===== config.mk =====
export PLATFORM = asap7
export DESIGN_NAME = pulse_train_gen_flat
export DESIGN_NICKNAME = d
export VERILOG_FILES = /design/src/rtl/pulse_train_gen_if.sv /design/src/rtl/pulse_train_gen.sv /design/src/flat_wrapper.sv
export SDC_FILE = /design/constraint.sdc
export NUM_CORES = 1
export LEC_CHECK = 0
export BUFFER_PORTS_ARGS = -buffer_cell BUFx2_ASAP7_75t_R
export CAP_MARGIN = 20
export CELL_PAD_IN_SITES_DETAIL_PLACEMENT = 1
export CELL_PAD_IN_SITES_GLOBAL_PLACEMENT = 1
export CORE_ASPECT_RATIO = 0.7
export CORE_UTILIZATION = 48
export CORNER = TC
export DETAILED_ROUTE_END_ITERATION = 10
export PLACE_DENSITY = 0.81
export SYNTH_ARGS = -nofsm -noshare
export SYNTH_HDL_FRONTEND = slang
export SYNTH_SLANG_ARGS = --single-unit

===== constraint.sdc =====
# times in ps, capacitances in fF
create_clock -name clk -period 370 [get_ports clk]
set_input_delay 18.5 -clock clk [delete_from_list [all_inputs] [get_ports clk]]
set_output_delay 18.5 -clock clk [all_outputs]
set_load 5 [all_outputs]

===== src/rtl/pulse_train_gen_if.sv =====
// pulse_train_gen_if: request/config inputs and pulse/status outputs of the pulse train generator
interface pulse_train_gen_if #(
    parameter int CNT_W = 16,
    parameter int REP_W = 8
);
    logic             start;
    logic             abort;
    logic [CNT_W-1:0] delay_len;
    logic [CNT_W-1:0] high_len;
    logic [CNT_W-1:0] low_len;
    logic [REP_W-1:0] repeat_cnt;
    logic             pulse_o;
    logic             pulse_d_o;
    logic             busy;
    logic             done;
    logic [REP_W-1:0] rep_idx;
    modport master (
        output start, abort, delay_len, high_len, low_len, repeat_cnt,
        input  pulse_o, pulse_d_o, busy, done, rep_idx
    );
    modport slave (
        input  start, abort, delay_len, high_len, low_len, repeat_cnt,
        output pulse_o, pulse_d_o, busy, done, rep_idx
    );
endinterface


===== src/rtl/pulse_train_gen.sv =====
// pulse_train_gen: programmable pulse train (delay, high, low, repeat) with a delayed copy
module pulse_train_gen #(
    parameter int CNT_W      = 16,
    parameter int REP_W      = 8,
    parameter int PIPE_DEPTH = 2
) (
    input logic               clk,
    input logic               reset,
    pulse_train_gen_if.slave  bus
);
    typedef enum logic [1:0] {IDLE, DELAY, HIGH, LOW} state_t;
    state_t              state_q, state_d;
    logic [CNT_W-1:0]    cnt_q, cnt_d;
    logic [CNT_W-1:0]    h_q, h_d;
    logic [CNT_W-1:0]    l_q, l_d;
    logic [REP_W-1:0]    last_q, last_d;
    logic [REP_W-1:0]    idx_q, idx_d;
    logic                pulse_q, pulse_d;
    logic                done_q, done_d;
    logic [PIPE_DEPTH-1:0] pipe_q;
    logic [PIPE_DEPTH:0]   pipe_ext;
    logic [CNT_W-1:0]    hm1, lm1;
    // Lengths are stored minus one so a zero length behaves as one cycle
    assign hm1      = (bus.high_len == '0) ? '0 : bus.high_len - 1'b1;
    assign lm1      = (bus.low_len == '0) ? '0 : bus.low_len - 1'b1;
    assign pipe_ext = {pipe_q, pulse_q};
    // State, counters, latched config, pulse and delay-line registers
    always_ff @(posedge clk or posedge reset) begin
        if (reset) begin
            state_q <= IDLE;
            cnt_q   <= '0;
            h_q     <= '0;
            l_q     <= '0;
            last_q  <= '0;
            idx_q   <= '0;
            pulse_q <= 1'b0;
            done_q  <= 1'b0;
            pipe_q  <= '0;
        end else begin
            state_q <= state_d;
            cnt_q   <= cnt_d;
            h_q     <= h_d;
            l_q     <= l_d;
            last_q  <= last_d;
            idx_q   <= idx_d;
            pulse_q <= pulse_d;
            done_q  <= done_d;
            pipe_q  <= pipe_ext[PIPE_DEPTH-1:0];
        end
    end
    // Next-state logic: phase sequencing, counter reloads, abort override
    always_comb begin
        state_d = state_q;
        cnt_d   = cnt_q;
        h_d     = h_q;
        l_d     = l_q;
        last_d  = last_q;
        idx_d   = idx_q;
        done_d  = 1'b0;
        case (state_q)
            IDLE: if (bus.start && !bus.abort) begin
                h_d    = hm1;
                l_d    = lm1;
                last_d = bus.repeat_cnt - 1'b1;
                idx_d  = '0;
                if (bus.repeat_cnt == '0) begin
                    done_d = 1'b1;
                end else if (bus.delay_len == '0) begin
                    state_d = HIGH;
                    cnt_d   = hm1;
                end else begin
                    state_d = DELAY;
                    cnt_d   = bus.delay_len - 1'b1;
                end
            end
            DELAY: begin
                state_d = (cnt_q == '0) ? HIGH : DELAY;
                cnt_d   = (cnt_q == '0) ? h_q : cnt_q - 1'b1;
            end
            HIGH: begin
                state_d = (cnt_q == '0) ? LOW : HIGH;
                cnt_d   = (cnt_q == '0) ? l_q : cnt_q - 1'b1;
            end
            LOW: begin
                if (cnt_q != '0) begin
                    cnt_d = cnt_q - 1'b1;
                end else if (idx_q == last_q) begin
                    state_d = IDLE;
                    idx_d   = '0;
                    done_d  = 1'b1;
                end else begin
                    state_d = HIGH;
                    cnt_d   = h_q;
                    idx_d   = idx_q + 1'b1;
                end
            end
            default: state_d = IDLE;
        endcase
        if (bus.abort && state_q != IDLE) begin
            state_d = IDLE;
            idx_d   = '0;
            done_d  = 1'b0;
        end
        pulse_d = (state_d == HIGH);
    end
    assign bus.pulse_o   = pulse_q;
    assign bus.pulse_d_o = pipe_q[PIPE_DEPTH-1];
    assign bus.busy      = (state_q != IDLE);
    assign bus.done      = done_q;
    assign bus.rep_idx   = idx_q;
endmodule


===== src/flat_wrapper.sv =====
// flat-port wrapper written by rule: the top's interface ports become plain ports
module pulse_train_gen_flat 
#(
    parameter int CNT_W      = 16,
    parameter int REP_W      = 8,
    parameter int PIPE_DEPTH = 2
)
  (clk, reset, bus_start, bus_abort, bus_delay_len, bus_high_len, bus_low_len, bus_repeat_cnt, bus_pulse_o, bus_pulse_d_o, bus_busy, bus_done, bus_rep_idx);
  pulse_train_gen_if #(.CNT_W(CNT_W), .REP_W(REP_W)) bus_i ();
  input logic clk;
  input logic reset;
  input wire logic [$bits(bus_i.start)-1:0] bus_start;
  input wire logic [$bits(bus_i.abort)-1:0] bus_abort;
  input wire logic [$bits(bus_i.delay_len)-1:0] bus_delay_len;
  input wire logic [$bits(bus_i.high_len)-1:0] bus_high_len;
  input wire logic [$bits(bus_i.low_len)-1:0] bus_low_len;
  input wire logic [$bits(bus_i.repeat_cnt)-1:0] bus_repeat_cnt;
  output wire logic [$bits(bus_i.pulse_o)-1:0] bus_pulse_o;
  output wire logic [$bits(bus_i.pulse_d_o)-1:0] bus_pulse_d_o;
  output wire logic [$bits(bus_i.busy)-1:0] bus_busy;
  output wire logic [$bits(bus_i.done)-1:0] bus_done;
  output wire logic [$bits(bus_i.rep_idx)-1:0] bus_rep_idx;
  assign bus_i.start = bus_start;
  assign bus_i.abort = bus_abort;
  assign bus_i.delay_len = bus_delay_len;
  assign bus_i.high_len = bus_high_len;
  assign bus_i.low_len = bus_low_len;
  assign bus_i.repeat_cnt = bus_repeat_cnt;
  assign bus_pulse_o = bus_i.pulse_o;
  assign bus_pulse_d_o = bus_i.pulse_d_o;
  assign bus_busy = bus_i.busy;
  assign bus_done = bus_i.done;
  assign bus_rep_idx = bus_i.rep_idx;
  pulse_train_gen #(.CNT_W(CNT_W), .REP_W(REP_W), .PIPE_DEPTH(PIPE_DEPTH)) u_core (.clk(clk), .reset(reset), .bus(bus_i));
endmodule

======== Yosys cells after proc, flatten, opt, wreduce, memory -nomap -nowiden ========
Cells that the tools add are included.
storage, ports and cells
  input port bits ......................... 60
  output and inout bits ................... 12
  flip-flop bits (word level) ............. 70
  logic and storage cells ................. 70
cells by class
  add/subtract/negate cells ............... 6
  equal/unequal tests ..................... 10
  muxes and demuxes ....................... 30
  reductions and logical operators ........ 15
operator list
  kind                                                    count
  2-to-1 mux 16 bit                                       9
  zero test 16 bit                                        4
  one-hot mux 16 bit (4 select lines)                     1
  subtractor 16 x 1 -> 16 bit (second input constant)     4
  2-to-1 mux 8 bit                                        4
  one-hot mux 8 bit (2 select lines)                      1
  nonzero test 16 bit                                     1
  2-to-1 mux 2 bit                                        7
  adder 8 x 1 -> 8 bit (second input constant)            1
  equality test 8 bit                                     1
  zero test 8 bit                                         1
  one-hot mux 2 bit (4 select lines)                      1
  subtractor 8 x 1 -> 8 bit (second input constant)       1
  equality test 2 bit (second input constant)             3
  2-to-1 mux 1 bit                                        6
  AND reduction 3 bit                                     2
  inequality test 3 x 1 -> 1 bit (second input constant)  1
  inequality test 3 x 2 -> 1 bit (second input constant)  1
  inequality test 3 bit (second input constant)           1
  nonzero test 3 bit                                      1
  equality test 2 x 1 -> 1 bit (second input constant)    1
  logical AND 1 bit                                       2
  zero test 2 bit                                         1
  inequality test 2 x 1 -> 1 bit (second input constant)  1
  other kinds (5)                                         5

======== Longest topological paths before layout ========
Gate-level depths: netlist of run 1.
  depth in word-level cells ............... 7
  gate-level depth with buffers ........... 9
  depth with buffers taken out ............ 6

======== Worst setup path before layout of run 1 ========
OpenSTA, ideal clock, no wires.
  path kind ............................... flip-flop to flip-flop
  start point ............................. register u_core.state_q[1]
  end point ............................... register u_core.cnt_q[0]
  path buffers ............................ 2
  library setup time ...................... 28.2 ps
  cell stages (with the launch flop) ...... 8
  clock period less this slack ............ 328.9 ps
  required time ........................... 341.8 ps
  slack ................................... 41.1 ps
  arrival time ............................ 300.8 ps
  path through ............................ DFFASRHQNx1 -> AND2x2 -> INVx1 -> NOR2x1 -> AO21x1 -> BUFx2 -> BUFx3 -> AOI22x1
between the ends
  word-level cells in the longest chain between the ends .. 3
  elaborated cells on any way between the ends .. 9
  classes of those cells .................. eq/ne (6); mux (1); reduce/logical (2)
RTL lines
  element                                                                 line                   text
  start, declared                                                         pulse_train_gen.sv:12  state_t state_q, state_d;
  start signal, assigned                                                  pulse_train_gen.sv:40  state_q <= state_d;
  equality test 2 bit / zero test 2 bit (equally long branches)           pulse_train_gen.sv:60  case (state_q)
  inequality test 3 x 2 -> 1 bit (no line), or another cell as far along  n/a
  AND reduction 3 bit (no line)                                           n/a
  end signal, assigned                                                    pulse_train_gen.sv:41  cnt_q <= cnt_d;
  end, declared                                                           pulse_train_gen.sv:13  logic [CNT_W-1:0] cnt_q, cnt_d;
Parallel ways exist; a longest one is shown, timed or not.
A chain may end at the register's enable or synchronous reset.

======== Worst setup path after layout of run 1 ========
  start point ............................. register u_core.cnt_q[6]
  end point ............................... register u_core.cnt_q[2]
between the ends
  word-level cells in the longest chain between the ends .. 3
  elaborated cells on any way between the ends .. 8
  classes of those cells .................. eq/ne (1); mux (4); reduce/logical (3)
RTL lines
  element                                                                            line                                                                 text
  nonzero test 16 bit / zero test 16 bit (equally long branches)                     pulse_train_gen.sv:85, pulse_train_gen.sv:78, pulse_train_gen.sv:82
  2-to-1 mux 16 bit, or another cell as far along                                    pulse_train_gen.sv:85                                                if (cnt_q != '0) begin
  one-hot mux 16 bit (4 select lines) / AND reduction 3 bit (equally long branches)  n/a
Parallel ways exist; a longest one is shown, timed or not.

==> results.txt, run 1 <==
The number of buffers added on ports came out at 71. The cell chosen for the clock root is BUFx4_ASAP7_75t_R. The first detailed-routing pass took 4 iterations. Clock latency on the worst-skew pair, taken at its later pin, is 65 ps. Wires add up to 2050 um.

The number of buffers created by CTS came out at 9. The global-route congestion overflow total came out at 0. For this run, design rule violations remaining after detail routing come to 0. The flip-flop and latch count after synthesis is 70. STA classifies the critical path startpoint as a flip-flop.

The static leakage is 64.5 nW. In the routed layout, each cell is associated on average with a via count of 7.61. The cell at the slowest stage of the critical path is DFFASRHQNx1_ASAP7_75t_R.

The clock sink total came out at 70. The routed design could run at a clock period as short as 341 ps. The worst hold path class is input pin to flip-flop.

A synthesized cell averages 0.140 um2. The number of antenna diodes is 0. VDD sags by at most 0.00325 V.

The count of cells along the worst hold path is 4. The total power draw came out at 0.000904 W. The sequential-to-total area share from yosys stat is 35.3%. For this run, the share of the core covered by cells in the final layout is 59.7%. The congestion estimate from routability-driven global placement came to 0.656. The share of the synthesized area in the top cell type is 35.3%. The CTS tree is done. The pin count of the biggest net entering global routing is 37. The die covers 211 um2. The peak per-stage delay on the critical path came out at 75 ps.

The area growth from synthesis to layout is 21.5%. The setup path with the least slack is of type flip-flop to flip-flop. The number of different library cells in the post-synthesis netlist came out at 34.

Setup repair after global routing left no endpoint under its margin. The global-route wire length before repair is 3160 um. The number of global-route vias before repair is 5869. Counting instances in the post-synthesis netlist gives the leading cell types as DFFASRHQNx1_ASAP7_75t_R (70), OR3x1_ASAP7_75t_R (40), OA21x2_ASAP7_75t_R (33), INVx1_ASAP7_75t_R (32), AO21x1_ASAP7_75t_R (30). The DRC violation total after the first TritonRoute iteration came out at 190. Across all register-to-register paths, the minimum setup slack is 29 ps. The number of warnings printed during yosys synthesis is 1. The biggest area contributor in the post-synthesis netlist is DFFASRHQNx1_ASAP7_75t_R.

The cell area after technology mapping is 75.1 um2. The measured slew at the worst slew-check pin is 178 ps. The setup TNS is 0 ps. The area of the placeable core came out at 153 um2. The startpoint identified for the worst hold timing path is bus_repeat_cnt[0]. The tightest slew margin relative to the limit came out at 44.3%. The HPWL reported at the end of detailed placement is 1610 um. The highest attainable clock frequency came out at 2.93 GHz.

The critical path goes through AND4x1 -> AND2x2 -> AND3x1 -> AO21x1 -> BUFx3 -> NAND2x1 -> OA21x2. In the synthesized netlist, the number of instances is 535. The clock skew after layout came out at 4.30 ps.

Once detail routing completed, the nets flagged for antenna violations numbered 0. The combinational family with the most area after synthesis is compound AO/OA/AOI/OAI gates. The synthesized netlist devotes 9.61% of its cell area to XOR and XNOR gates. Summing the areas of all compound-gate instances in the mapped netlist gives 27.6% of the synthesized area. The overall die height is 12.5 um. In this run the core area contains 38 standard-cell rows.

The filler cell count in the final layout is 1142. The most instantiated library cell after synthesis is DFFASRHQNx1_ASAP7_75t_R. The arrival time at the worst endpoint came out at 400 ps.

The count of endpoints failing hold in the final timing report was 0. Buffers inserted to repair hold after CTS numbered 40. The path with the worst hold slack has its endpoint at u_core.last_q[0]$_DFFE_PP0P_.

The run finished with clean final reports. The async set-or-reset flop fraction in the synthesized netlist is 100%. The longest clock path from root to sink contains 2 buffers. The final instance count without filler cells is 814. The cell depth of the worst flop-to-flop path is 7. After the last flow step, the layout net total stands at 793. The worst register-to-register path ends at u_core.cnt_q[2]$_DFFE_PP0P_.

The top-level port count is 72. The clock-pin slew on the worst setup and hold paths is 22 ps. Measured along the x axis, the die boundary spans 17.0 um. After detailed routing, the average wire length per cell comes to 2.52 um.

For the worst setup path, the data required time is 430 ps. Sorting the synthesized cells by area gives the leading types as DFFASRHQNx1_ASAP7_75t_R (35%), XNOR2x2_ASAP7_75t_R (4.9%), XOR2x2_ASAP7_75t_R (4.7%), OAI22x1_ASAP7_75t_R (4.7%), OR3x1_ASAP7_75t_R (4.7%). The number of setup violations in the final report came out at 0.

The cell total after placement came out at 753. The final critical path takes up 92.1% of the cycle. In this run, post-CTS repair resized a total of 0 instances. The H-tree depth came out at 3. The total of max-cap violations is 0. Summing the areas of all and, or, nand and nor instances in the mapped netlist gives 22.1% of the synthesized area. The worst setup path is captured at a flip-flop. The power density relative to cell area came out at 9900 mW/mm2. Along the worst path, the maximum fanout reaches 11. The buffers inserted during post-CTS setup optimization came out at 0.

In this run the critical register-to-register path is launched from u_core.cnt_q[6]$_DFFE_PP0P_. The fraction of layout cells with a size suffix above 1 came out at 40.7%. The post-synthesis share of cell area spent on full adders, half adders and majority gates is 0.175%. The max-slew violation total from the final report came out at 0.

The via count of the routed design came out at 6198. The most used flip-flop cell after synthesis is DFFASRHQNx1_ASAP7_75t_R. For this configuration, the core starts out at a cell density of 49.1%.

The overall global routing resource usage came out at 12.1%.
-- worst max path at each step --
stage	from	end	slack [ps]	cells after the start
6_report	u_core.cnt_q[6]$_DFFE_PP0P_	u_core.cnt_q[2]$_DFFE_PP0P_	29	7
4_1_cts	u_core.cnt_q[6]$_DFFE_PP0P_	u_core.cnt_q[2]$_DFFE_PP0P_	35	7
2_1_floorplan	u_core.state_q[1]$_DFF_PP0_	u_core.cnt_q[0]$_DFFE_PP0P_	41	7
3_3_place_gp	u_core.bus.rep_idx[0]$_DFFE_PP0P_	u_core.cnt_q[1]$_DFFE_PP0P_	44	7
5_1_grt	u_core.cnt_q[6]$_DFFE_PP0P_	u_core.cnt_q[2]$_DFFE_PP0P_	22	7
3_5_place_dp	u_core.cnt_q[6]$_DFFE_PP0P_	u_core.cnt_q[2]$_DFFE_PP0P_	35	7
-- through the flow --
stage	area [um2]	hold slack (ps)	worst slack, ps
final	91.3	2.11	29.3
after global routing	91.3	0.253	22.3
after CTS	90.9	0.173	34.7
after detailed placement	86.2	41.4	34.5
after global placement	86.2	39.8	44.4
after floorplan	78.1	14.2	41.1
-- worst max-delay path, delay by kind of cell, from the launching register on --
family | cells | cell delay (ps)
DFF | 1 | 75
AOI/OAI and AO/OA | 2 | 83
and+or+nand+nor | 4 | 133
buffers and inverters | 1 | 42
-- routing by layer --
metal	vias to the layer above	track usage (%)	routed length (um)
M1	2269	-	-
M2	3400	29.9	776
M3	474	21.5	901
M4	53	5.66	322
M5	2	2.57	51
M6	0	0	1
M7	-	0	0
-- state kept, by name (all words and copies together) (netlist names) --
signal	count
u_core.state_q	2
u_core.l_q	16
u_core.bus.rep_idx	8
u_core.bus.done	1
u_core.h_q	16
u_core.cnt_q	16
u_core.bus.pulse_o	1
u_core.pipe_q	2
u_core.last_q	8
-- power by group --
part           leakage, nW  internal [W]  total (W)  switching (W)
registers             12.0      0.000285   0.000350      0.0000659
logic                 50.3      0.000201   0.000390       0.000189
clock network         2.28     0.0000844   0.000163      0.0000790
total                 64.5      0.000570   0.000904       0.000334
-- area by class of cell --
| cell class | instances | area, um2 | share of cell area [%] |
|---|---|---|---|
| clock buffers | 14 | 1.69 | 1.85 |
| clock inverters | 2 | 0.160 | 0.176 |
| inverters | 32 | 1.41 | 1.55 |
| multi-input cells | 400 | 44.7 | 48.9 |
| flip-flops and latches | 70 | 26.5 | 29.1 |
| well taps | 76 | 2.22 | 2.43 |
| tie cells | 70 | 3.06 | 3.35 |
| repair buffers | 150 | 11.5 | 12.6 |
-- layout by cell type, fill, tap and decap left out --
master,instances
XOR2x2_ASAP7_75t_R,22
INVx2_ASAP7_75t_R,1
OAI22x1_ASAP7_75t_R,24
INVx1_ASAP7_75t_R,31
XNOR2x2_ASAP7_75t_R,23
AOI21x1_ASAP7_75t_R,22
INVx4_ASAP7_75t_R,1
AOI22x1_ASAP7_75t_R,12
AND3x1_ASAP7_75t_R,28
OR2x2_ASAP7_75t_R,12
OA33x2_ASAP7_75t_R,1
NAND2x1_ASAP7_75t_R,20
AND2x2_ASAP7_75t_R,19
OA31x2_ASAP7_75t_R,3
MAJx2_ASAP7_75t_R,1
BUFx6f_ASAP7_75t_R,2
DFFASRHQNx1_ASAP7_75t_R,70
AND4x1_ASAP7_75t_R,14
OAI21x1_ASAP7_75t_R,26
NAND3x1_ASAP7_75t_R,2
AO31x2_ASAP7_75t_R,1
OR4x1_ASAP7_75t_R,15
AO32x1_ASAP7_75t_R,5
OR5x1_ASAP7_75t_R,4
OA22x2_ASAP7_75t_R,4
AO21x1_ASAP7_75t_R,30
BUFx3_ASAP7_75t_R,32
OA21x2_ASAP7_75t_R,33
NOR3x1_ASAP7_75t_R,2
TIEHIx1_ASAP7_75t_R,70
OA211x2_ASAP7_75t_R,13
BUFx8_ASAP7_75t_R,4
NOR2x1_ASAP7_75t_R,20
OR3x1_ASAP7_75t_R,40
OA222x2_ASAP7_75t_R,1
BUFx4_ASAP7_75t_R,9
INVx3_ASAP7_75t_R,1
AND5x1_ASAP7_75t_R,3
BUFx2_ASAP7_75t_R,117
-- cell families after synthesis --
group / count (synthesis)
AO/OA/AOI/OAI: 175
XOR/XNOR: 45
adder cells (fa/ha/maj): 1
buffers and inverters: 64
flip-flops: 70
other: 1
AND/OR/NAND/NOR: 179
No activity file was read; power rests on OpenSTA's default activity.
==> run 2, diff against run 1 <==
--- a/config.mk
+++ b/config.mk
@@ -5,15 +5,16 @@
 export SDC_FILE = /design/constraint.sdc
 export NUM_CORES = 1
 export LEC_CHECK = 0
-export BUFFER_PORTS_ARGS = -buffer_cell BUFx2_ASAP7_75t_R
 export CAP_MARGIN = 20
 export CELL_PAD_IN_SITES_DETAIL_PLACEMENT = 1
 export CELL_PAD_IN_SITES_GLOBAL_PLACEMENT = 1
 export CORE_ASPECT_RATIO = 0.7
-export CORE_UTILIZATION = 48
+export CORE_UTILIZATION = 51
 export CORNER = TC
 export DETAILED_ROUTE_END_ITERATION = 10
-export PLACE_DENSITY = 0.81
+export DONT_BUFFER_PORTS = 1
+export PLACE_DENSITY = 0.8
+export RECOVER_POWER = 50
 export SYNTH_ARGS = -nofsm -noshare
 export SYNTH_HDL_FRONTEND = slang
 export SYNTH_SLANG_ARGS = --single-unit
==> run 2 against run 1 <==
Die area shrank 5.1%. Highest routed layer is now M5. Combinational power grew 6.2%. Non-clock buffer count grew 2. Sequential share of layout area is essentially flat. Via count grew 3.5%. Cell area is essentially flat. Largest power group unchanged. Wire length grew 9.8%. First-iteration DRC count shrank 37%.
==> results.txt, run 2 (synthesized netlist as in run 1, its figures left out) <==
Setup repair after global routing left no endpoint under its margin. For this run, global-route usage on M2 was measured as 33.7%. The via count of the routed design came out at 6417. The run finished with clean final reports.

Buffers inserted during clock tree synthesis total 9. The row count is 37. Data on the critical path is required at its endpoint by 418 ps. The buffer depth of the longest clock path is 2. After detailed routing, the number of vias per cell comes to 7.88. The fraction of layout cells with a size suffix above 1 came out at 40.7%. Adding up every negative setup slack in the final design gives 0 ps.

The average routed wire per standard cell is 2.77 um. The number of setup violations in the final report is 0. By startpoint and endpoint, the worst setup path is classified as flip-flop to flip-flop. The startpoint type of the worst setup path is a flip-flop. The final layout net count came out at 795. The remaining antenna violation count is 0. The cell chosen for the clock root is BUFx4_ASAP7_75t_R. The min-delay analysis places its worst path in the category input pin to flip-flop. The pin count of the biggest net entering global routing came out at 33.

The largest registers in the layout are u_core.cnt_q x16, u_core.h_q x16, u_core.l_q x16. The measured slew at the worst slew-check pin came out at 164 ps. The most frequent standard cell in the layout excluding fill and tap cells is BUFx2_ASAP7_75t_R.

The die width came out at 16.5 um. The post-place setup slack came out at 32.7 ps. The critical path goes through XNOR2x2 -> AND4x1 -> AND5x1 -> AOI21x1 -> BUFx3 -> AND2x2 -> AOI22x1 -> BUFx2. The overall die height is 12.2 um.

The HPWL reported at the end of detailed placement came out at 1520 um. The worst reg-to-reg setup slack is 11 ps. In this run the tool buffered the top-level ports with 0 buffer cells. The initial core utilization is 51.9%. The top fanout value on the critical path came out at 10. The synthesis-to-layout area growth came out at 21.6%.

The terminating pin of the worst hold path is u_core.h_q[6]$_DFFE_PP0P_. The startpoint identified for the worst hold timing path is bus_high_len[5]. The global-route congestion overflow total came out at 0.

The number of antenna diodes came out at 0. The global routing stage identified its most utilized layer as M2. TritonCTS built the clock tree. In this run the critical register-to-register path is captured at u_core.cnt_q[0]$_DFFE_PP0P_. The H-tree depth is 3. After the first detailed-routing iteration, the DRC count stood at 120. For the worst flop-to-flop path, the logic depth is 8. The area of the placeable core came out at 145 um2.

The final routed DRC violation total is 0. The top-level port count is 72. The final instance count without filler cells is 814.

The final cell utilization of the core is 63.2%. The global-route wire length before repair is 3440 um. The number of global-route vias before repair came out at 5985. The detailed-route wire length came out at 2260 um. STA puts the critical path data arrival time at 406 ps. The worst pin sits at a relative slew slack of 48.8%. In the layout the commonest cells are BUFx2_ASAP7_75t_R (122), DFFASRHQNx1_ASAP7_75t_R (70), TIEHIx1_ASAP7_75t_R (70). The setup slack of the critical path after layout came out at 11.2 ps. The overall global routing resource usage came out at 13.9%. In this run the critical register-to-register path is launched from u_core.bus.rep_idx[2]$_DFFE_PP0P_. The critical path endpoint category is a flip-flop.

The tool flagged a number of max-cap violations equal to 0. The cell at the slowest stage of the critical path is DFFASRHQNx1_ASAP7_75t_R. The filler cell count in the final layout is 1124.

The final weighted congestion in routability-driven placement came out at 0.589. Counting I/O delays and the setup requirement, the final critical path takes 359 ps. The multi-input combinational cells in the finished layout cover a total of 44.7 um2. The first detailed-routing pass took 4 iterations. The M3 routing resource usage after global routing came out at 26.0%.

The power density relative to cell area came out at 10200 mW/mm2. For this run, global-route usage on M4 was measured as 6.09%. The clock sink total came out at 70. The count of cells along the worst hold path came out at 5.

The highest ir drop seen on vdd came out at 0.00294 V. The cell total after placement came out at 679. The count of endpoints failing hold in the final timing report came to 0. The area occupied by registers is 26.5 um2. The clock skew after layout is 4.34 ps. The peak per-stage delay on the critical path is 76 ps. The final clock period utilization by the worst path came out at 97.0%.

The later pin in the worst-skew pair is clocked with a latency of 65 ps. The die outline area came out at 201 um2. The area after detailed placement came out at 80.8 um2. The static leakage is 64.0 nW. The max-slew violation total from the final report is 0. Timing would allow up to 2.79 GHz. The finished cells cover 91.3 um2. The clock-pin slew on the worst setup and hold paths came out at 23 ps.
-- run 2: timing repair --
action | in CTS | in global routing
gates resized for setup | 0 | 0
hold endpoints to repair | 90 | 3
setup buffers | 0 | 0
hold buffers | 116 | 3
-- run 2: cell type report --
class / count / share of cell area, %
multi-input cells: 400 / 48.9
flip-flops and latches: 70 / 29.1
repair buffers: 152 / 12.8
tie cells: 70 / 3.35
well taps: 74 / 2.36
clock buffers: 14 / 1.85
inverters: 32 / 1.53
clock inverters: 2 / 0.176
-- run 2: worst max path at each step --
stage / end / start / slack (ps)
floorplan: u_core.cnt_q[0]$_DFFE_PP0P_ / u_core.state_q[1]$_DFF_PP0_ / 41
global placement: u_core.cnt_q[8]$_DFFE_PP0P_ / u_core.bus.rep_idx[2]$_DFFE_PP0P_ / 37
detailed placement: u_core.cnt_q[11]$_DFFE_PP0P_ / u_core.bus.rep_idx[2]$_DFFE_PP0P_ / 33
CTS: u_core.cnt_q[0]$_DFFE_PP0P_ / u_core.bus.rep_idx[2]$_DFFE_PP0P_ / 18
global route: u_core.cnt_q[0]$_DFFE_PP0P_ / u_core.bus.rep_idx[2]$_DFFE_PP0P_ / 7
finish: u_core.cnt_q[0]$_DFFE_PP0P_ / u_core.bus.rep_idx[2]$_DFFE_PP0P_ / 11
-- run 2: layer usage --
metal / wire length (um) / vias up
M1: - / 2273
M2: 826 / 3522
M3: 1020 / 558
M4: 349 / 64
M5: 57 / 0
M6: 0 / 0
M7: 0 / -
-- run 2: power breakdown --
part / internal (W) / leakage (nW) / switching (W)
Combinational: 0.000215 / 49.8 / 0.000199
Clock: 0.0000845 / 2.28 / 0.0000838
Sequential: 0.000284 / 12.0 / 0.0000638
-- run 2: stage by stage --
stage | hold WS, ps | power [W]
floorplan | 14.2 | 0.000642
global placement | 14.9 | 0.000707
detailed placement | 15.0 | 0.000713
CTS | 0.187 | 0.000916
global route | 0.0481 | 0.000956
finish | 3.39 | 0.000931
-- run 2: critical path, delay by kind of cell, from the launching register on --
| family | cells | cell delay, ps |
|---|---|---|
| xor+xnor | 1 | 37 |
| buf+inv | 2 | 61 |
| simple gates | 3 | 106 |
| flops | 1 | 76 |
| compound gates | 2 | 60 |
==> run 3, diff against run 2 <==
--- a/config.mk
+++ b/config.mk
@@ -13,6 +13,7 @@
 export CORNER = TC
 export DETAILED_ROUTE_END_ITERATION = 10
 export DONT_BUFFER_PORTS = 1
+export MAX_ROUTING_LAYER = M5
 export PLACE_DENSITY = 0.8
 export RECOVER_POWER = 50
 export SYNTH_ARGS = -nofsm -noshare
==> run 3 against run 2 <==
Highest routed layer unchanged. Total power is 1.5% higher. Clock-buffer cell count is 1 lower. Hold slack worse by 1.2 ps. Largest cell class unchanged. Non-clock buffer count is 6 higher. Flip-flop and latch count stayed put. Via count is 3.2% higher. Clock skew is 0.86 ps higher.
==> results.txt, run 3 (synthesized netlist as in run 1, its figures left out) <==
The flow ran to the end, and the final reports show no timing, DRC or antenna violations. The area of the placeable core came out at 145 um2. The cell depth of the worst flop-to-flop path came out at 8. The switching power share of the total is 37.5%. The clock skew after layout is 5.20 ps. The global-route wire length before repair is 3410 um.

Detailed routing inserted a total of 6625 vias. The average routed wire per standard cell came out at 2.80 um. The overall global routing resource usage came out at 18.0%. The M3 wire length came out at 1090 um. The die width came out at 16.5 um. At the later pin of the worst-skew pair, clock insertion delay measures 67 ps.

The buffers inserted during post-CTS setup optimization is 0. The detail route stage leaves a number of antenna-violating nets equal to 0. The measured slew at the worst slew-check pin is 158 ps.

Hold timing on the final database bottoms out at a slack of 2.20 ps. The internal power of the cells totals 0.000590 W. The final clock period utilization by the worst path is 97.8%.

The synthesis-to-layout area growth came out at 22.3%. The area of the multi-input gates came out at 44.7 um2. Setup repair after global routing left no endpoint under its margin.

The clock passes through at most 2 buffers. The count of endpoints failing hold in the final timing report came out at 0. The worst setup path is of the flip-flop to flip-flop kind. The highest attainable clock frequency is 2.76 GHz. The top-level port count is 72.

STA classifies the critical path startpoint as a flip-flop. The number of setup violations in the final report came out at 0. The fraction of layout cells with a size suffix above 1 is 41.2%. The number of buffers added on ports is 0.

The floorplan step defined a die boundary enclosing 201 um2. The number of gates resized after cts came out at 0. The clock sink total is 70. The combinational share of power is 44.5%.

Setup slack on the worst reg-to-reg path comes out at 8 ps. The number of hold buffers added after cts came out at 119. The number of buffers and inverters on the critical path is 2. The global-route congestion overflow total is 0. On the critical path the largest part of the delay comes from simple AND/OR/NAND/NOR gates.

After the last flow step, the layout net total stands at 801. Row generation in the floorplan step produced 37 rows. The cell chosen for the clock root is BUFx4_ASAP7_75t_R. The setup TNS came out at 0 ps.

The via density per instance came out at 8.08. The H-tree was split into 3 levels. The top cell types in the final layout, fill and taps aside, are BUFx2_ASAP7_75t_R (126), DFFASRHQNx1_ASAP7_75t_R (70), TIEHIx1_ASAP7_75t_R (70). The time the final worst path needs with I/O delays and setup came out at 362 ps. The tool flagged a number of max-cap violations equal to 0. The arrival time at the worst endpoint is 411 ps. The clock-pin slew on the worst setup and hold paths is 25 ps. Measured along the y axis, the die boundary spans 12.2 um. For this block, the initial DRC count from the detailed router was 156.

The area occupied by registers is 26.5 um2. The final routed DRC violation total came out at 0. Entering global routing, the biggest net connects 33 pins.

The static leakage came out at 64.7 nW. The signal on the critical path passes through XNOR2x2 -> AND4x1 -> AND5x1 -> AOI21x1 -> BUFx3 -> AND2x2 -> AOI22x1 -> BUFx2. The HPWL reported at the end of detailed placement came out at 1540 um. The max-slew violation total from the final report came out at 0.

TritonCTS built the clock tree. After detailed routing, the total wire length is 2300 um. The required arrival time at the worst endpoint is 419 ps. The worst setup path is captured at a flip-flop. For this run, the detailed router's first-pass iteration total came to 4. The peak per-stage delay on the critical path came out at 75 ps. The number of global-route vias before repair is 6024. The filler cell count in the final layout is 1106. The number of antenna diodes came out at 0.

The library cell used most frequently in the layout, excluding fill and tap cells, is BUFx2_ASAP7_75t_R. The detailed router put a total of 814 um of wire on M2. The initial core utilization came out at 51.9%.

The count of cells along the worst hold path is 5. The worst hold path belongs to the class input pin to flip-flop. VDD sags by at most 0.00283 V. Along the worst path, the maximum fanout reaches 10. In the final layout, the registers with the most flip-flops are u_core.cnt_q x16, u_core.h_q x16, u_core.l_q x16. The depth of the critical timing path with buffers and inverters included came out at 8. The switching power total came out at 0.000354 W. Registers are responsible for 36.7% of the overall power. Routability-driven placement finished with a final weighted congestion of 0.665.

The largest individual stage delay along the critical path comes from the cell DFFASRHQNx1_ASAP7_75t_R. The part of the total power dissipated in the clock network came out at 18.9%. Measured against its own limit, the worst slew margin works out to 50.6%. The final cell utilization of the core came out at 63.5%. The M4 routed wirelength is 335 um.

The number of buffers created by CTS came out at 9. The power density relative to cell area came out at 10300 mW/mm2.
[run 3: per-layer routing]
metal | up-vias | share of wire (%) | GRT usage, %
M5 | 0 | 2.6 | 2.99
M7 | - | 0 | -
M4 | 63 | 15 | 5.44
M2 | 3686 | 35 | 32.9
M1 | 2285 | - | -
M6 | 0 | 0 | -
M3 | 591 | 47 | 26.7
[run 3: worst register-to-register path, stage by stage, from the launching register on]
cell and delay, ps:
DFFASRHQNx1_ASAP7_75t_R 75, XNOR2x2_ASAP7_75t_R 37, AND4x1_ASAP7_75t_R 32, AND5x1_ASAP7_75t_R 55, AOI21x1_ASAP7_75t_R 49, BUFx3_ASAP7_75t_R 40, AND2x2_ASAP7_75t_R 24, AOI22x1_ASAP7_75t_R 13
BUFx2_ASAP7_75t_R 21
[run 3: final cells by class]
cell class,instances,area share (%)
clock buffer,13,1.83
clock inverter,3,0.302
inverter,32,1.52
multi-input combinational,400,48.6
sequential,70,28.9
tap,74,2.35
tie,70,3.33
timing repair buffer,158,13.2
[run 3: worst paths after layout]
kind	startpoint	end
max reg2reg	u_core.bus.rep_idx[0]$_DFFE_PP0P_	u_core.cnt_q[0]$_DFFE_PP0P_
min in group asynchronous	reset	u_core.cnt_q[14]$_DFFE_PP0P_
max in group asynchronous	reset	u_core.l_q[7]$_DFFE_PP0P_
min	bus_high_len[5]	u_core.h_q[6]$_DFFE_PP0P_
max	u_core.bus.rep_idx[0]$_DFFE_PP0P_	u_core.cnt_q[0]$_DFFE_PP0P_
min reg2reg	u_core.pipe_q[0]$_DFF_PP0_	u_core.pipe_q[1]$_DFF_PP0_
[run 3: power by group through the flow]
stage / registers (W) / logic, W / clock network [W]
after CTS: 0.000344 / 0.000409 / 0.000176
after floorplan: 0.000347 / 0.000296 / 0
after global routing: 0.000350 / 0.000434 / 0.000183
final: 0.000346 / 0.000420 / 0.000178
after global placement: 0.000348 / 0.000361 / 0
after detailed placement: 0.000350 / 0.000366 / 0
[run 3: stage by stage]
stage	setup slack, ps	total power [W]	instance area [um2]	std cells
after floorplan	41.1	0.000642	78.1	604
after global placement	37.2	0.000709	80.9	680
after detailed placement	31.6	0.000716	80.9	680
after CTS	15.3	0.000929	91.5	815
after global routing	1.70	0.000968	91.9	820
final	8.32	0.000944	91.9	820
